### config.mk
export PLATFORM = asap7
export DESIGN_NAME = pe_rr_arbiter_flat
export DESIGN_NICKNAME = d
export VERILOG_FILES = /design/src/rtl/pe_pkg.sv /design/src/rtl/pe_rr_arbiter_if.sv /design/src/rtl/pe_prio_pick.sv /design/src/rtl/pe_rr_arbiter.sv /design/src/flat_wrapper.sv
export SDC_FILE = /design/constraint.sdc
export NUM_CORES = 1
export LEC_CHECK = 0
export BUFFER_PORTS_ARGS = -buffer_cell BUFx2_ASAP7_75t_R
export CORE_MARGIN = 2
export CORE_UTILIZATION = 30
export CORNER = BC
export CTS_BUF_LIST = BUFx16f_ASAP7_75t_R
export CTS_CLUSTER_SIZE = 16
export DETAILED_ROUTE_END_ITERATION = 16
export SLEW_MARGIN = 40
export SYNTH_ARGS = -nofsm -noshare
export SYNTH_HDL_FRONTEND = slang
export SYNTH_SLANG_ARGS = --single-unit
### constraint.sdc
# times in ps, capacitances in fF
create_clock -name clk -period 370 [get_ports clk]
set_input_delay 74 -clock clk [delete_from_list [all_inputs] [get_ports clk]]
set_output_delay 74 -clock clk [all_outputs]
set_load 2 [all_outputs]
### src/rtl/pe_pkg.sv
// Shared definitions for the priority encoder / round-robin arbiter.
package pe_pkg;

   localparam logic MODE_FIXED = 1'b0;
   localparam logic MODE_RR    = 1'b1;

   typedef enum logic {
      IDLE  = 1'b0,
      GRANT = 1'b1
   } state_t;

endpackage

### src/rtl/pe_rr_arbiter_if.sv
// Request/grant bundle between requesters (master) and the arbiter (slave).
interface pe_rr_arbiter_if #(
   parameter int N = 8
);
   localparam int W = $clog2(N);

   logic         mode;
   logic [N-1:0] req;
   logic         grant_ready;
   logic         grant_valid;
   logic [W-1:0] grant_idx;
   logic [N-1:0] grant_onehot;

   modport master (
      output mode,
      output req,
      output grant_ready,
      input  grant_valid,
      input  grant_idx,
      input  grant_onehot
   );

   modport slave (
      input  mode,
      input  req,
      input  grant_ready,
      output grant_valid,
      output grant_idx,
      output grant_onehot
   );
endinterface

### src/rtl/pe_prio_pick.sv
// Combinational highest-set-bit finder: index of the top set bit plus found flag.
module pe_prio_pick #(
   parameter  int N = 8,
   localparam int W = $clog2(N)
) (
   input  logic [N-1:0] vec,
   output logic [W-1:0] idx,
   output logic         found
);

   // Ascending scan so the last (highest) set bit overwrites earlier hits.
   always_comb begin
      idx   = '0;
      found = 1'b0;
      for (int i = 0; i < N; i++) begin
         if (vec[i]) begin
            idx   = W'(i);
            found = 1'b1;
         end
      end
   end

endmodule

### src/rtl/pe_rr_arbiter.sv
// Registered priority arbiter with fixed and round-robin modes under valid/ready.
module pe_rr_arbiter
   import pe_pkg::*;
#(
   parameter  int N = 8,
   localparam int W = $clog2(N)
) (
   input  logic              clk,
   input  logic              rst,
   pe_rr_arbiter_if.slave    bus
);

   state_t       state_reg;
   logic [W-1:0] ptr_reg;
   logic         valid_reg;
   logic [W-1:0] idx_reg;
   logic [N-1:0] onehot_reg;

   logic [W-1:0] rot_amt;
   logic [N-1:0] rot_req;
   logic [W-1:0] pick_idx;
   logic         pick_found;
   logic [W-1:0] win_idx;
   logic         decision;

   // (a + b) mod N for operands already below N; one extra bit covers the carry.
   function automatic logic [W-1:0] mod_add(input logic [W-1:0] a, input logic [W-1:0] b);
      logic [W:0] s;
      s = {1'b0, a} + {1'b0, b};
      if (s >= (W+1)'(N)) s = s - (W+1)'(N);
      return s[W-1:0];
   endfunction

   // Fixed mode uses zero rotation so the picker sees req unchanged.
   assign rot_amt = (bus.mode == MODE_RR) ? ptr_reg : '0;

   // Rotated bit j holds req[(j + ptr) mod N], so ptr-1 lands on the top
   // (highest priority) position and ptr itself on the bottom.
   for (genvar gi = 0; gi < N; gi++) begin : g_rot
      assign rot_req[gi] = bus.req[mod_add(W'(gi), rot_amt)];
   end

   pe_prio_pick #(.N(N)) u_pick (
      .vec   (rot_req),
      .idx   (pick_idx),
      .found (pick_found)
   );

   assign win_idx  = mod_add(pick_idx, rot_amt);
   assign decision = (state_reg == IDLE) || (valid_reg && bus.grant_ready);

   // State, pointer and output registers; everything changes only at a decision.
   always_ff @(posedge clk or posedge rst) begin
      if (rst) begin
         state_reg  <= IDLE;
         ptr_reg    <= '0;
         valid_reg  <= 1'b0;
         idx_reg    <= '0;
         onehot_reg <= '0;
      end else if (decision) begin
         if (pick_found) begin
            state_reg  <= GRANT;
            valid_reg  <= 1'b1;
            idx_reg    <= win_idx;
            onehot_reg <= {{(N-1){1'b0}}, 1'b1} << win_idx;
            ptr_reg    <= win_idx;
         end else begin
            // idx keeps its last value on the way back to IDLE.
            state_reg  <= IDLE;
            valid_reg  <= 1'b0;
            onehot_reg <= '0;
         end
      end
   end

   assign bus.grant_valid  = valid_reg;
   assign bus.grant_idx    = idx_reg;
   assign bus.grant_onehot = onehot_reg;

endmodule

### src/flat_wrapper.sv
// flat-port wrapper written by rule: the top's interface ports become plain ports
module pe_rr_arbiter_flat import pe_pkg::*;
#(
   parameter  int N = 8,
   localparam int W = $clog2(N)
)
  (clk, rst, bus_mode, bus_req, bus_grant_ready, bus_grant_valid, bus_grant_idx, bus_grant_onehot);
  pe_rr_arbiter_if #(.N(N)) bus_i ();
  input  logic clk;
  input  logic rst;
  input wire logic [$bits(bus_i.mode)-1:0] bus_mode;
  input wire logic [$bits(bus_i.req)-1:0] bus_req;
  input wire logic [$bits(bus_i.grant_ready)-1:0] bus_grant_ready;
  output wire logic [$bits(bus_i.grant_valid)-1:0] bus_grant_valid;
  output wire logic [$bits(bus_i.grant_idx)-1:0] bus_grant_idx;
  output wire logic [$bits(bus_i.grant_onehot)-1:0] bus_grant_onehot;
  assign bus_i.mode = bus_mode;
  assign bus_i.req = bus_req;
  assign bus_i.grant_ready = bus_grant_ready;
  assign bus_grant_valid = bus_i.grant_valid;
  assign bus_grant_idx = bus_i.grant_idx;
  assign bus_grant_onehot = bus_i.grant_onehot;
  pe_rr_arbiter #(.N(N)) u_core (.clk(clk), .rst(rst), .bus(bus_i));
endmodule
Yosys cells after proc, flatten, opt, wreduce, memory -nomap -nowiden
Index checks and enable logic that the tools add are counted.
Operators by class
  add/subtract/negate cells: 17
  order comparisons: 17
  shift-type cells: 1
  multiplexer cells: 43
  bitwise gates (word level): 1
  reductions and logical operators: 3
Operators with widths (count)
  two-way mux 3 bit: 16
  >= comparator 4 bit (second input constant): 8
  < comparator 3 x 4 -> 1 bit (second input constant): 8
  subtractor 3 x 1 -> 3 bit (second input constant): 9
  binary-select mux 1 bit (select 3 bit): 8
  two-way mux 1 bit: 18
  adder 3 x 3 -> 4 bit (first input constant): 4
  adder 2 x 3 -> 4 bit (first input constant): 2
  two-way mux 8 bit: 1
  left shift 1 x 3 -> 8 bit (first input constant): 1
  adder 1 x 3 -> 4 bit (first input constant): 1
  adder 3 x 3 -> 4 bit: 1
  >= comparator 3 x 4 -> 1 bit (second input constant): 1
  AND reduction 2 bit: 1
  logical AND 1 bit: 1
  logical OR 1 bit: 1
  inverter 1 bit: 1
Word-level totals
  flip-flop bits (word level): 12
  input port bits: 12
  output and inout port bits: 12
  word-level logic and storage cells: 85

Longest topological paths before layout
Gate-level depths: netlist of run 1.
  depth in word-level cells: 18
  gate-level depth with buffers: 15

Modules after synthesis
A second synthesis of run 1 with hierarchy kept.
Second synthesis, totals
  cell total of the unflattened synthesis: 157
  area, all modules: 18.458 sq um
By module, submodules not included
  pe_rr_arbiter: times used 1, cells each 147, area an instance 17.540 sq um
  pe_prio_pick: times used 1, cells each 10, area an instance 0.919 sq um

Worst setup path after synthesis of run 1
No wires, ideal clock.
  path type: input port to flip-flop
  start: input port bus_mode
  end: register u_core.onehot_reg[0], in the netlist u_core.bus.grant_onehot[0]
  library setup time: 15.0 ps
  data arrival time: 351.2 ps
  required time: 355.0 ps
  slack: 3.8 ps
  stages on the path: 15
  buffers on the path: 2
  cell sequence: BUFx6f -> INVx5 -> BUFx12f -> OA21x2 -> OR4x1 -> OA211x2 -> OR4x1 -> AOI21x1 -> OA21x2 -> NOR2x1 -> FAx1 -> XNOR2x2 -> XOR2x2 -> AND2x4 -> AO32x1
On the way
  word-level cells in the longest chain between the ends: 18
  elaborated cells on any way between the ends: 69
RTL lines
  start, declared: RTL line flat_wrapper.sv:11  | input wire logic [$bits(bus_i.mode)-1:0] bus_mode;
  two-way mux 3 bit (*): RTL line pe_rr_arbiter.sv:35  | assign rot_amt = (bus.mode == MODE_RR) ? ptr_reg : '0;
  adder 1 x 3 -> 4 bit: RTL line pe_rr_arbiter.sv:29  | s = {1'b0, a} + {1'b0, b};
  >= comparator 4 bit or subtractor 3 x 1 -> 3 bit (tied branches): RTL line pe_rr_arbiter.sv:30  | if (s >= (W+1)'(N)) s = s - (W+1)'(N);
  two-way mux 3 bit: RTL line pe_rr_arbiter.sv:30
  binary-select mux 1 bit (select 3 bit): RTL line pe_rr_arbiter.sv:40  | assign rot_req[gi] = bus.req[mod_add(W'(gi), rot_amt)];
  two-way mux 1 bit (implied by the code): RTL line pe_rr_arbiter.sv:40
  two-way mux 1 bit: RTL line pe_prio_pick.sv:16  | if (vec[i]) begin
  two-way mux 3 bit (6 in a row): RTL line pe_prio_pick.sv:16
  adder 3 x 3 -> 4 bit: RTL line pe_rr_arbiter.sv:29
  >= comparator 4 bit or subtractor 3 x 1 -> 3 bit (tied branches): RTL line pe_rr_arbiter.sv:30
  two-way mux 3 bit: RTL line pe_rr_arbiter.sv:30
  left shift 1 x 3 -> 8 bit: RTL line pe_rr_arbiter.sv:65  | onehot_reg <= {{(N-1){1'b0}}, 1'b1} << win_idx;
  two-way mux 8 bit (*): RTL line pe_rr_arbiter.sv:61  | if (pick_found) begin
  end signal, assigned: RTL line pe_rr_arbiter.sv:65
  end, declared: RTL line pe_rr_arbiter.sv:17  | logic [N-1:0] onehot_reg;
Every way passes the cells marked *; elsewhere a longest branch is shown, timed or not. The select of a mux whose other input is x is not followed.
A chain may end at the register's enable or synchronous reset.

Worst setup path after layout of run 1
  start: register u_core.ptr_reg[0]
  end: register u_core.onehot_reg[1], in the netlist u_core.bus.grant_onehot[1]
On the way
  word-level cells in the longest chain between the ends: 18
  elaborated cells on any way between the ends: 69
RTL lines
  start, declared: RTL line pe_rr_arbiter.sv:14  | logic [W-1:0] ptr_reg;
  start signal, assigned: RTL line pe_rr_arbiter.sv:66  | ptr_reg <= win_idx;
  two-way mux 3 bit (*): RTL line pe_rr_arbiter.sv:35
  adder 1 x 3 -> 4 bit: RTL line pe_rr_arbiter.sv:29
  >= comparator 4 bit or subtractor 3 x 1 -> 3 bit (tied branches): RTL line pe_rr_arbiter.sv:30
  two-way mux 3 bit: RTL line pe_rr_arbiter.sv:30
  binary-select mux 1 bit (select 3 bit): RTL line pe_rr_arbiter.sv:40
  two-way mux 1 bit (implied by the code): RTL line pe_rr_arbiter.sv:40
  two-way mux 1 bit: RTL line pe_prio_pick.sv:16
  two-way mux 3 bit (6 in a row): RTL line pe_prio_pick.sv:16
  adder 3 x 3 -> 4 bit: RTL line pe_rr_arbiter.sv:29
  >= comparator 4 bit or subtractor 3 x 1 -> 3 bit (tied branches): RTL line pe_rr_arbiter.sv:30
  two-way mux 3 bit: RTL line pe_rr_arbiter.sv:30
  left shift 1 x 3 -> 8 bit: RTL line pe_rr_arbiter.sv:65
  two-way mux 8 bit (*): RTL line pe_rr_arbiter.sv:61
Marked as above.

==> flow_summary.toml, run 1 <==
[clock_network]
cts_tree = "done"
ctsHoldBuffers = 0
htree_levels = 1
clk_pin_slew_ps = 7
clk_latency_ps = 28
cts_root_buf = "BUFx16f"
clkSinkCount = 12
post-cts-setup-buffers = 0
clock_path_buffers = 2
post_cts_resized = 0
cts_made_buffers = 3

[drt]
firstDrtPassIters = 3
drc = 0
m2Wirelength_um = 148
ant_nets = 0
wl_per_cell_um = 1.57
drt-total-wl_um = 395
dr_wl_m4_um = 29
drt_iter0_markers = 35
top_layer = "M5"
wl_m3_um = 196
avgViaCountPerCell = 6.08
vias = 1533

[setup_path]
worstPathCellList = "BUFx6f -> INVx2 -> AND3x1 -> OR4x1 -> OA211x2 -> OR4x1 -> AOI21x1 -> OA21x2 -> NOR2x1 -> FAx1 -> XNOR2x2 -> XOR2x2 -> AND2x4 -> AO32x1"
worstPathRequired_ps = 383
cp.buffers_inverters = 2
worstPathArrival_ps = 361
critPathTopFamily = "simple AND/OR/NAND/NOR gates"
r2r-end = "u_core.bus.grant_onehot[1]"
worstSetupStartpointType = "register"
crit_slowest_cell = "DFFASRHQNx1"
rrSetupSlack_ps = 22
ff2ff_path_depth = 14
worst-path-max-fanout = 10
critPathCaptureType = "register"
cpMostUsedCell = "OR4x1"
critPathKind = "reg -> reg"
critPathMaxStageDelay_ps = 49
reg2reg_from = "u_core.ptr_reg[0]"

[min_path]
min_to = "u_core.bus.grant_onehot[2]"
holdPathStages = 2
hold_path.class = "reg -> reg"
hp-start = "u_core.bus.grant_onehot[2]"

[sta]
tns_ps = 0
fin_ws_ps = 21.8
fin_crit_sh_pct = 94.1
setup_viol = 0
whs_ps = 46.8
grt_setup_unrepaired = "false"
tightest_slew_ps = 73.3
fin_skew_ps = 1.29
slew_viol_final = 0
slew_headroom_pct = 77.1
fmax_mhz = 2870
fin_crit_ps = 348
finalHoldViolations = 0

[placement]
gp_congestion = 0.530
io_buffers = 23
hpwl_um = 339
place_area_um2 = 22.6
pre_cts_ws_ps = -0.0243
placed_cells = 248

[run]
cap_violations = 0

[global_routing]
grt_use_total_pct = 3.57
grt_max_degree = 13
grt_pass1_vias = 1421
grt_pass1_wl_um = 656
overflow = 0

[floorplanning]
ios = 24
fp-row-count = 28
die_h_um = 11.8
start_util_pct = 31.1
die_area_um2 = 139
die_w_um = 11.8
coreArea_um2 = 58.4

[cells_and_area]
final_cells = 252
diodes = 0
largest_reg_flops = 8
drive_above_1_share_pct = 47.4
nets = 210
design_area_um2 = 23.6
syn_to_final_growth_pct = 30.1

[yosys]
ys_warn_count = 1
synth_ff_type = "DFFASRHQNx1"
synth_seq_cells = 12
syn_area_um2 = 18.1
synthCells = 150
syn_area_per_cell_um2 = 0.121
yosysSeqAreaShare_pct = 25.1
ys_async_sr_fraction_pct = 100
ys_types = 28

[outcome]
outcome = "finished clean"

[pwr]
leakage_nw = 14.7
p_per_area_nw_per_um2 = 28900
ir_drop_mv = 6.75
-- cells in the final DEF, fill, tap and decap left out, drive strengths merged --
| cell | Yosys | layout |
|---|---|---|
| AND2 | 8 | 8 |
| NAND2 | 7 | 7 |
| TIEHI | 1 | 12 |
| BUF | 4 | 38 |
| AO32 | 8 | 8 |
| AND3 | 12 | 12 |
| NOR2 | 9 | 9 |
| OR2 | 9 | 9 |
| OA21 | 11 | 11 |
| OR3 | 10 | 10 |
| DFFASRHQN | 12 | 12 |
| AOI21 | 3 | 3 |
| AND4 | 1 | 1 |
| XOR2 | 4 | 4 |
| FA | 1 | 1 |
| XNOR2 | 7 | 7 |
| OR4 | 8 | 8 |
| OR5 | 1 | 1 |
| AO21 | 4 | 4 |
| OAI21 | 1 | 1 |
| OA211 | 11 | 11 |
| INV | 18 | 19 |
-- Yosys cell counts (2+ instances only) --
cell type	number	share of area, %
AO32x1	8	5.1
OA21x2	11	6.2
AND3x1	12	5.8
AO21x1	4	1.9
NAND2x1	7	3.4
DFFASRHQNx1	12	25
INVx1	14	3.4
OR2x2	9	4.3
NOR2x1	9	4.3
AND2x4	2	1.6
AOI21x1	3	1.9
XNOR2x2	7	6.2
XOR2x2	4	3.5
OR4x1	8	4.5
INVx2	3	0.96
AND2x2	6	2.9
OR3x1	10	4.8
OA211x2	11	7.1
-- power breakdown --
group | switching [mW] | internal, mW
combinational | 0.238 | 0.273
clock | 0.0237 | 0.0746
sequential | 0.00971 | 0.0631
total | 0.271 | 0.411
-- cell families after synthesis --
group,after synthesis,synth area share [%]
buffers and inverters,22,8.04
XOR/XNOR,11,9.73
AND/OR/NAND/NOR,65,32.9
flip-flops,12,25.1
AO/OA/AOI/OAI,38,22.9
adder cells (fa/ha/maj),1,1.13
other,1,0.241
-- worst reg2reg max path: cells and delay by family, from the launching register on --
kind | cells | stage delay [ps]
XOR/XNOR | 2 | 56
flip-flops | 1 | 49
adder cells (fa/ha/maj) | 1 | 18
AO/OA/AOI/OAI | 4 | 74
AND/OR/NAND/NOR | 5 | 99
buffers and inverters | 2 | 37
-- final cells by class --
cell class                      instances  area [um^2]
Sequential cell                        12         4.55
Tie cell                               12        0.525
Multi-Input combinational cell        115         12.1
Timing Repair Buffer                   35         2.90
Clock buffer                            3        0.962
Clock inverter                          1       0.0583
Fill cell                             307         34.8
Inverter                               18        0.889
Tap cell                               56         1.63
-- worst max-delay path by stage --
stage / startpoint / to / slack [ps] / cells past startpoint
2_1_floorplan: bus_mode / u_core.bus.grant_onehot[0] / 4 / 15
3_3_place_gp: bus_mode / u_core.bus.grant_onehot[2] / 1 / 14
3_5_place_dp: bus_mode / u_core.bus.grant_onehot[1] / -0.02 / 14
4_1_cts: u_core.ptr_reg[0] / u_core.bus.grant_onehot[1] / 24 / 14
5_1_grt: u_core.ptr_reg[0] / u_core.bus.grant_onehot[1] / 15 / 14
6_report: u_core.ptr_reg[0] / u_core.bus.grant_onehot[1] / 22 / 14
-- metal layers --
metal  GRT usage (%)  vias to the layer above
M7                 0                        -
M6                 0                        0
M5              1.28                        0
M4              1.07                       22
M3              7.19                       65
M2              7.77                      834
M1                 -                      612
-- through the flow --
step | total power, mW | util (%)
2_1_floorplan | 0.493 | -
4_1_cts | 0.684 | 40.4
6_report | 0.682 | 40.4
3_5_place_dp | 0.583 | 38.7
5_1_grt | 0.709 | 40.4
3_3_place_gp | 0.584 | 38.7
No activity file was read; power rests on OpenSTA's default activity.
==> inputs of run 2 (changes only) <==
ABC_AREA = 0   (was unset)
clock period = 290 ps   (was 370 ps; I/O delays follow)
==> run 2 against run 1 <==
The run now ends with negative setup slack unresolved. Sequential power increased by 23%. Flip-flop and latch count is the same. Global-route usage is 0.065 points lower. Clock-buffer cell count unchanged. Total power up 40%. Clock skew fell by 0.10 ps. Final cell count is 8.3% higher. Fmax rose by 4.1%. Routed wire length is 2.0% higher.
==> flow_summary.toml, run 2 (same netlist as run 1, synthesis figures left out) <==
[clock_network]
cts_made_buffers = 3
clkSinkCount = 12
clk_latency_ps = 27
clock_path_buffers = 2
cts_root_buf = "BUFx16f"
htree_levels = 1
cts_tree = "done"
clk_pin_slew_ps = 7

[setup_path]
worstPathRequired_ps = 303
critPathKind = "reg -> reg"
setup.worst_path.start = "u_core.ptr_reg[0]"
worst-path-max-fanout = 5
reg2reg_from = "u_core.ptr_reg[0]"
worstSetupStartpointType = "register"
worstPathArrival_ps = 347
critPathCaptureType = "register"

[outcome]
violations = "negative setup slack"
outcome = "complete, but fails checks"

[sta]
slew_viol_final = 0
setup_viol = 10
tightest_slew_ps = 71.9
fin_crit_sh_pct = 115
fin_ws_ps = -44.5
fin_skew_ps = 1.19
whs_ps = 46.2
fmax_mhz = 2990
fin_crit_ps = 334
slew_headroom_pct = 77.5
finalHoldViolations = 0
grt_setup_unrepaired = "true"

[drt]
drc = 0
m2Wirelength_um = 168
drt_iter0_markers = 32
firstDrtPassIters = 4
drt-total-wl_um = 403
dr_wl_m4_um = 25
wl_per_cell_um = 1.48
ant_nets = 0
avgViaCountPerCell = 5.79
vias = 1581
wl_m3_um = 199

[placement]
io_buffers = 23
gp_congestion = 0.551
hpwl_um = 354

[floorplanning]
start_util_pct = 31.1
coreArea_um2 = 58.4
die_h_um = 11.8
ios = 24
die_area_um2 = 139
die_w_um = 11.8
fp-row-count = 28

[global_routing]
overflow = 0
grt_pass1_wl_um = 646
grt_max_degree = 13
grt_use_total_pct = 3.51
grt_pass1_vias = 1432

[cells_and_area]
diodes = 0
final_cell_mix = "BUFx3 (31), BUFx2 (23), INVx1 (13)"
final_common_cell = "BUFx3"
syn_to_final_growth_pct = 41.4
largest_reg_flops = 8
nets = 231
drive_above_1_share_pct = 54.4
n_fill_cell = 305

[pwr]
p_per_area_nw_per_um2 = 37300
leakage_nw = 16.4
ir_drop_mv = 6.37
design_power_total_mw = 0.957

[min_path]
hold_path.class = "in -> async"

[run]
cap_violations = 0
run 2: stage by stage:
step	util, %	instance area [um^2]	instances	setup WS (ps)	setup TNS, ps
finish	43.9	25.6	273	-44.5	-401
global route	43.9	25.6	273	-54.7	-499
CTS	43.1	25.2	271	-42.7	-382
detailed placement	41.3	24.1	267	-58.4	-552
global placement	41.3	24.1	267	-57.0	-539
floorplan	-	18.8	161	-55.0	-515
run 2: timing repair:
item / in CTS / in global routing
cloned: 0 / 0
setup buffers: 0 / 2
pin swaps: 2 / 9
hold buffers: 0 / 0
resized for setup: 1 / 5
setup endpoints to repair: 10 / 11
run 2: area by class of cell:
class                           instances  area, um^2  area share, %
Multi-Input combinational cell        115        12.3           48.0
Tie cell                               12       0.525           2.05
Tap cell                               56        1.63           6.37
Timing Repair Buffer                   56        4.68           18.2
Clock buffer                            3       0.962           3.75
Sequential cell                        12        4.55           17.7
Clock inverter                          1      0.0583          0.227
Inverter                               18       0.919           3.58
run 2: power breakdown:
part	switching [mW]	internal, mW	total, mW	leakage (nW)
sequential	0.00931	0.0805	0.0898	1.32
combinational	0.327	0.415	0.742	14.1
clock	0.0304	0.0952	0.126	1.01
total	0.366	0.591	0.957	16.4
run 2: final timing paths:
check | endpoint | depth (start not counted) | slack [ps]
min reg2reg | u_core.bus.grant_onehot[3] | 2 | 47
max | u_core.bus.grant_onehot[0] | 13 | -44
min | u_core.ptr_reg[0] | 2 | 46
min in group clk | u_core.bus.grant_onehot[3] | 2 | 47
max in group asynchronous | u_core.state_reg | 2 | 231
max reg2reg | u_core.bus.grant_onehot[0] | 13 | -44
run 2: routing by layer:
layer	up-vias	share of wire, %	global-route usage [%]
M5	0	2.2	0.716
M1	654	-	-
M4	14	6.2	1.10
M3	69	49	7.39
M7	-	0	0
M2	844	42	7.67
M6	0	0	0
run 2: critical path, cell delays in order (launching register included):
cell and delay [ps]:
DFFASRHQNx1 43, AND2x2 17, XNOR2x2 29, OR4x1 27, OA211x2 27, OR4x1 29, AOI21x1 10, OA21x2 18
NOR2x1 11, FAx1 19, XNOR2x2 31, XOR2x2 25, AND2x4 15, AO32x1 18
==> inputs of run 3 (changes only) <==
SETUP_SLACK_MARGIN = 2.0   (was unset)
==> run 3 against run 2 <==
The flow still finishes with violations (negative setup slack). Non-clock buffer count unchanged. Final cell count unchanged. Fmax unchanged. Utilization unchanged. Global-route usage unchanged. Worst hold slack unchanged. Clock skew unchanged. Via count unchanged. Flip-flop and latch count unchanged. Combinational power about the same. Clock-buffer cell count unchanged. Largest cell class unchanged. Highest routed layer unchanged.
==> flow_summary.toml, run 3 (same netlist as run 1, synthesis figures left out) <==
[drt]
dr_wl_m4_um = 25
drc = 0
wl_per_cell_um = 1.48
vias = 1581
m2Wirelength_um = 168
firstDrtPassIters = 4
avgViaCountPerCell = 5.79
ant_nets = 0
drt-total-wl_um = 403
drt_iter0_markers = 32
wl_m3_um = 199

[placement]
io_buffers = 23
pre_cts_ws_ps = -58.4
hpwl_um = 354
gp_congestion = 0.551

[global_routing]
overflow = 0
grt_use_total_pct = 3.51
grt_pass1_wl_um = 646
grt_pass1_vias = 1432
grt_max_degree = 13

[sta]
slew_headroom_pct = 77.5
grt_setup_unrepaired = "true"
fin_crit_ps = 334
tightest_slew_ps = 71.9
fin_crit_sh_pct = 115
slew_viol_final = 0
finalHoldViolations = 0
fin_skew_ps = 1.19
fmax_mhz = 2990
setup_viol = 10
fin_ws_ps = -44.5
whs_ps = 46.2

[setup_path]
worstPathCellList = "AND2x2 -> XNOR2x2 -> OR4x1 -> OA211x2 -> OR4x1 -> AOI21x1 -> OA21x2 -> NOR2x1 -> FAx1 -> XNOR2x2 -> XOR2x2 -> AND2x4 -> AO32x1"
critPathTopFamily = "simple AND/OR/NAND/NOR gates"
worst-path-max-fanout = 5
crit_slowest_cell = "DFFASRHQNx1"
critPathKind = "reg -> reg"
cp.buffers_inverters = 0
critPathCaptureType = "register"
worstPathRequired_ps = 303
worstPathArrival_ps = 347
critPathMaxStageDelay_ps = 43
worstSetupStartpointType = "register"

[clock_network]
cts_root_buf = "BUFx16f"
clock_path_buffers = 2
clk_pin_slew_ps = 7
cts_made_buffers = 3
htree_levels = 1
cts_tree = "done"
clk_latency_ps = 27
clkSinkCount = 12

[floorplanning]
die_h_um = 11.8
die_w_um = 11.8
fp-row-count = 28
start_util_pct = 31.1
die_area_um2 = 139
coreArea_um2 = 58.4
ios = 24

[outcome]
outcome = "complete, but fails checks"
violations = "negative setup slack"

[pwr]
p_per_area_nw_per_um2 = 37300
design_power_total_mw = 0.957
ir_drop_mv = 6.37
leakage_nw = 16.4

[min_path]
hold_path.class = "in -> async"

[cells_and_area]
syn_to_final_growth_pct = 41.4
final_cell_mix = "BUFx3 (31), BUFx2 (23), INVx1 (13)"
final_common_cell = "BUFx3"
largest_reg_flops = 8
final_util_pct = 43.9
nets = 231
drive_above_1_share_pct = 54.4
diodes = 0
n_fill_cell = 305

[run]
cap_violations = 0
-- run 3: cell counts in the layout (fill, tap and decap cells not counted) --
Identical to the previous run, type by type.
-- run 3: cell type report --
type | instances | area (um^2) | area share, %
Multi-Input combinational cell | 115 | 12.3 | 48.0
Clock buffer | 3 | 0.962 | 3.75
Inverter | 18 | 0.919 | 3.58
Timing Repair Buffer | 56 | 4.68 | 18.2
Tap cell | 56 | 1.63 | 6.37
Tie cell | 12 | 0.525 | 2.05
Clock inverter | 1 | 0.0583 | 0.227
Sequential cell | 12 | 4.55 | 17.7
-- run 3: path summary, 6_finish.rpt --
kind,from,depth (start not counted),slack (ps),endpoint
worst min register to register,u_core.bus.grant_onehot[3],2,47,u_core.bus.grant_onehot[3]
worst max register to register,u_core.ptr_reg[0],13,-44,u_core.bus.grant_onehot[0]
worst max-delay path,u_core.ptr_reg[0],13,-44,u_core.bus.grant_onehot[0]
worst min-delay path,rst,2,46,u_core.ptr_reg[0]
min in group clk,u_core.bus.grant_onehot[3],2,47,u_core.bus.grant_onehot[3]
max in group asynchronous,rst,2,231,u_core.state_reg
-- run 3: worst register-to-register path, stage by stage (launching register included) --
cell and delay (ps):
DFFASRHQNx1 43, AND2x2 17, XNOR2x2 29, OR4x1 28
OA211x2 27, OR4x1 29, AOI21x1 10, OA21x2 18
NOR2x1 11, FAx1 19, XNOR2x2 31, XOR2x2 25
AND2x4 15, AO32x1 18
-- run 3: where the power goes --
part	total [mW]	internal, mW	leakage [nW]	switching [mW]
Combinational	0.742	0.415	14.1	0.327
Sequential	0.0898	0.0805	1.32	0.00931
Clock	0.126	0.0952	1.01	0.0304
Total	0.957	0.591	16.4	0.366
-- run 3: repair_timing --
action	in CTS	in global routing
setup buffers	0	2
endpoints found under the setup margin	10	11
pin swaps	2	9
hold buffers	0	0
resized for setup	1	5
-- run 3: metrics by stage --
step / area [um^2] / cells / setup TNS [ps]
6_report: 25.6 / 273 / -401
5_1_grt: 25.6 / 273 / -499
4_1_cts: 25.2 / 271 / -382
3_5_place_dp: 24.1 / 267 / -552
3_3_place_gp: 24.1 / 267 / -539
2_1_floorplan: 18.8 / 161 / -515
-- run 3: layer usage --
metal	share of wire [%]	global-route usage (%)	up-vias
M4	6.2	1.10	14
M7	0	0	-
M3	49	7.39	69
M5	2.2	0.716	0
M6	0	0	0
M2	42	7.67	844
M1	-	-	654
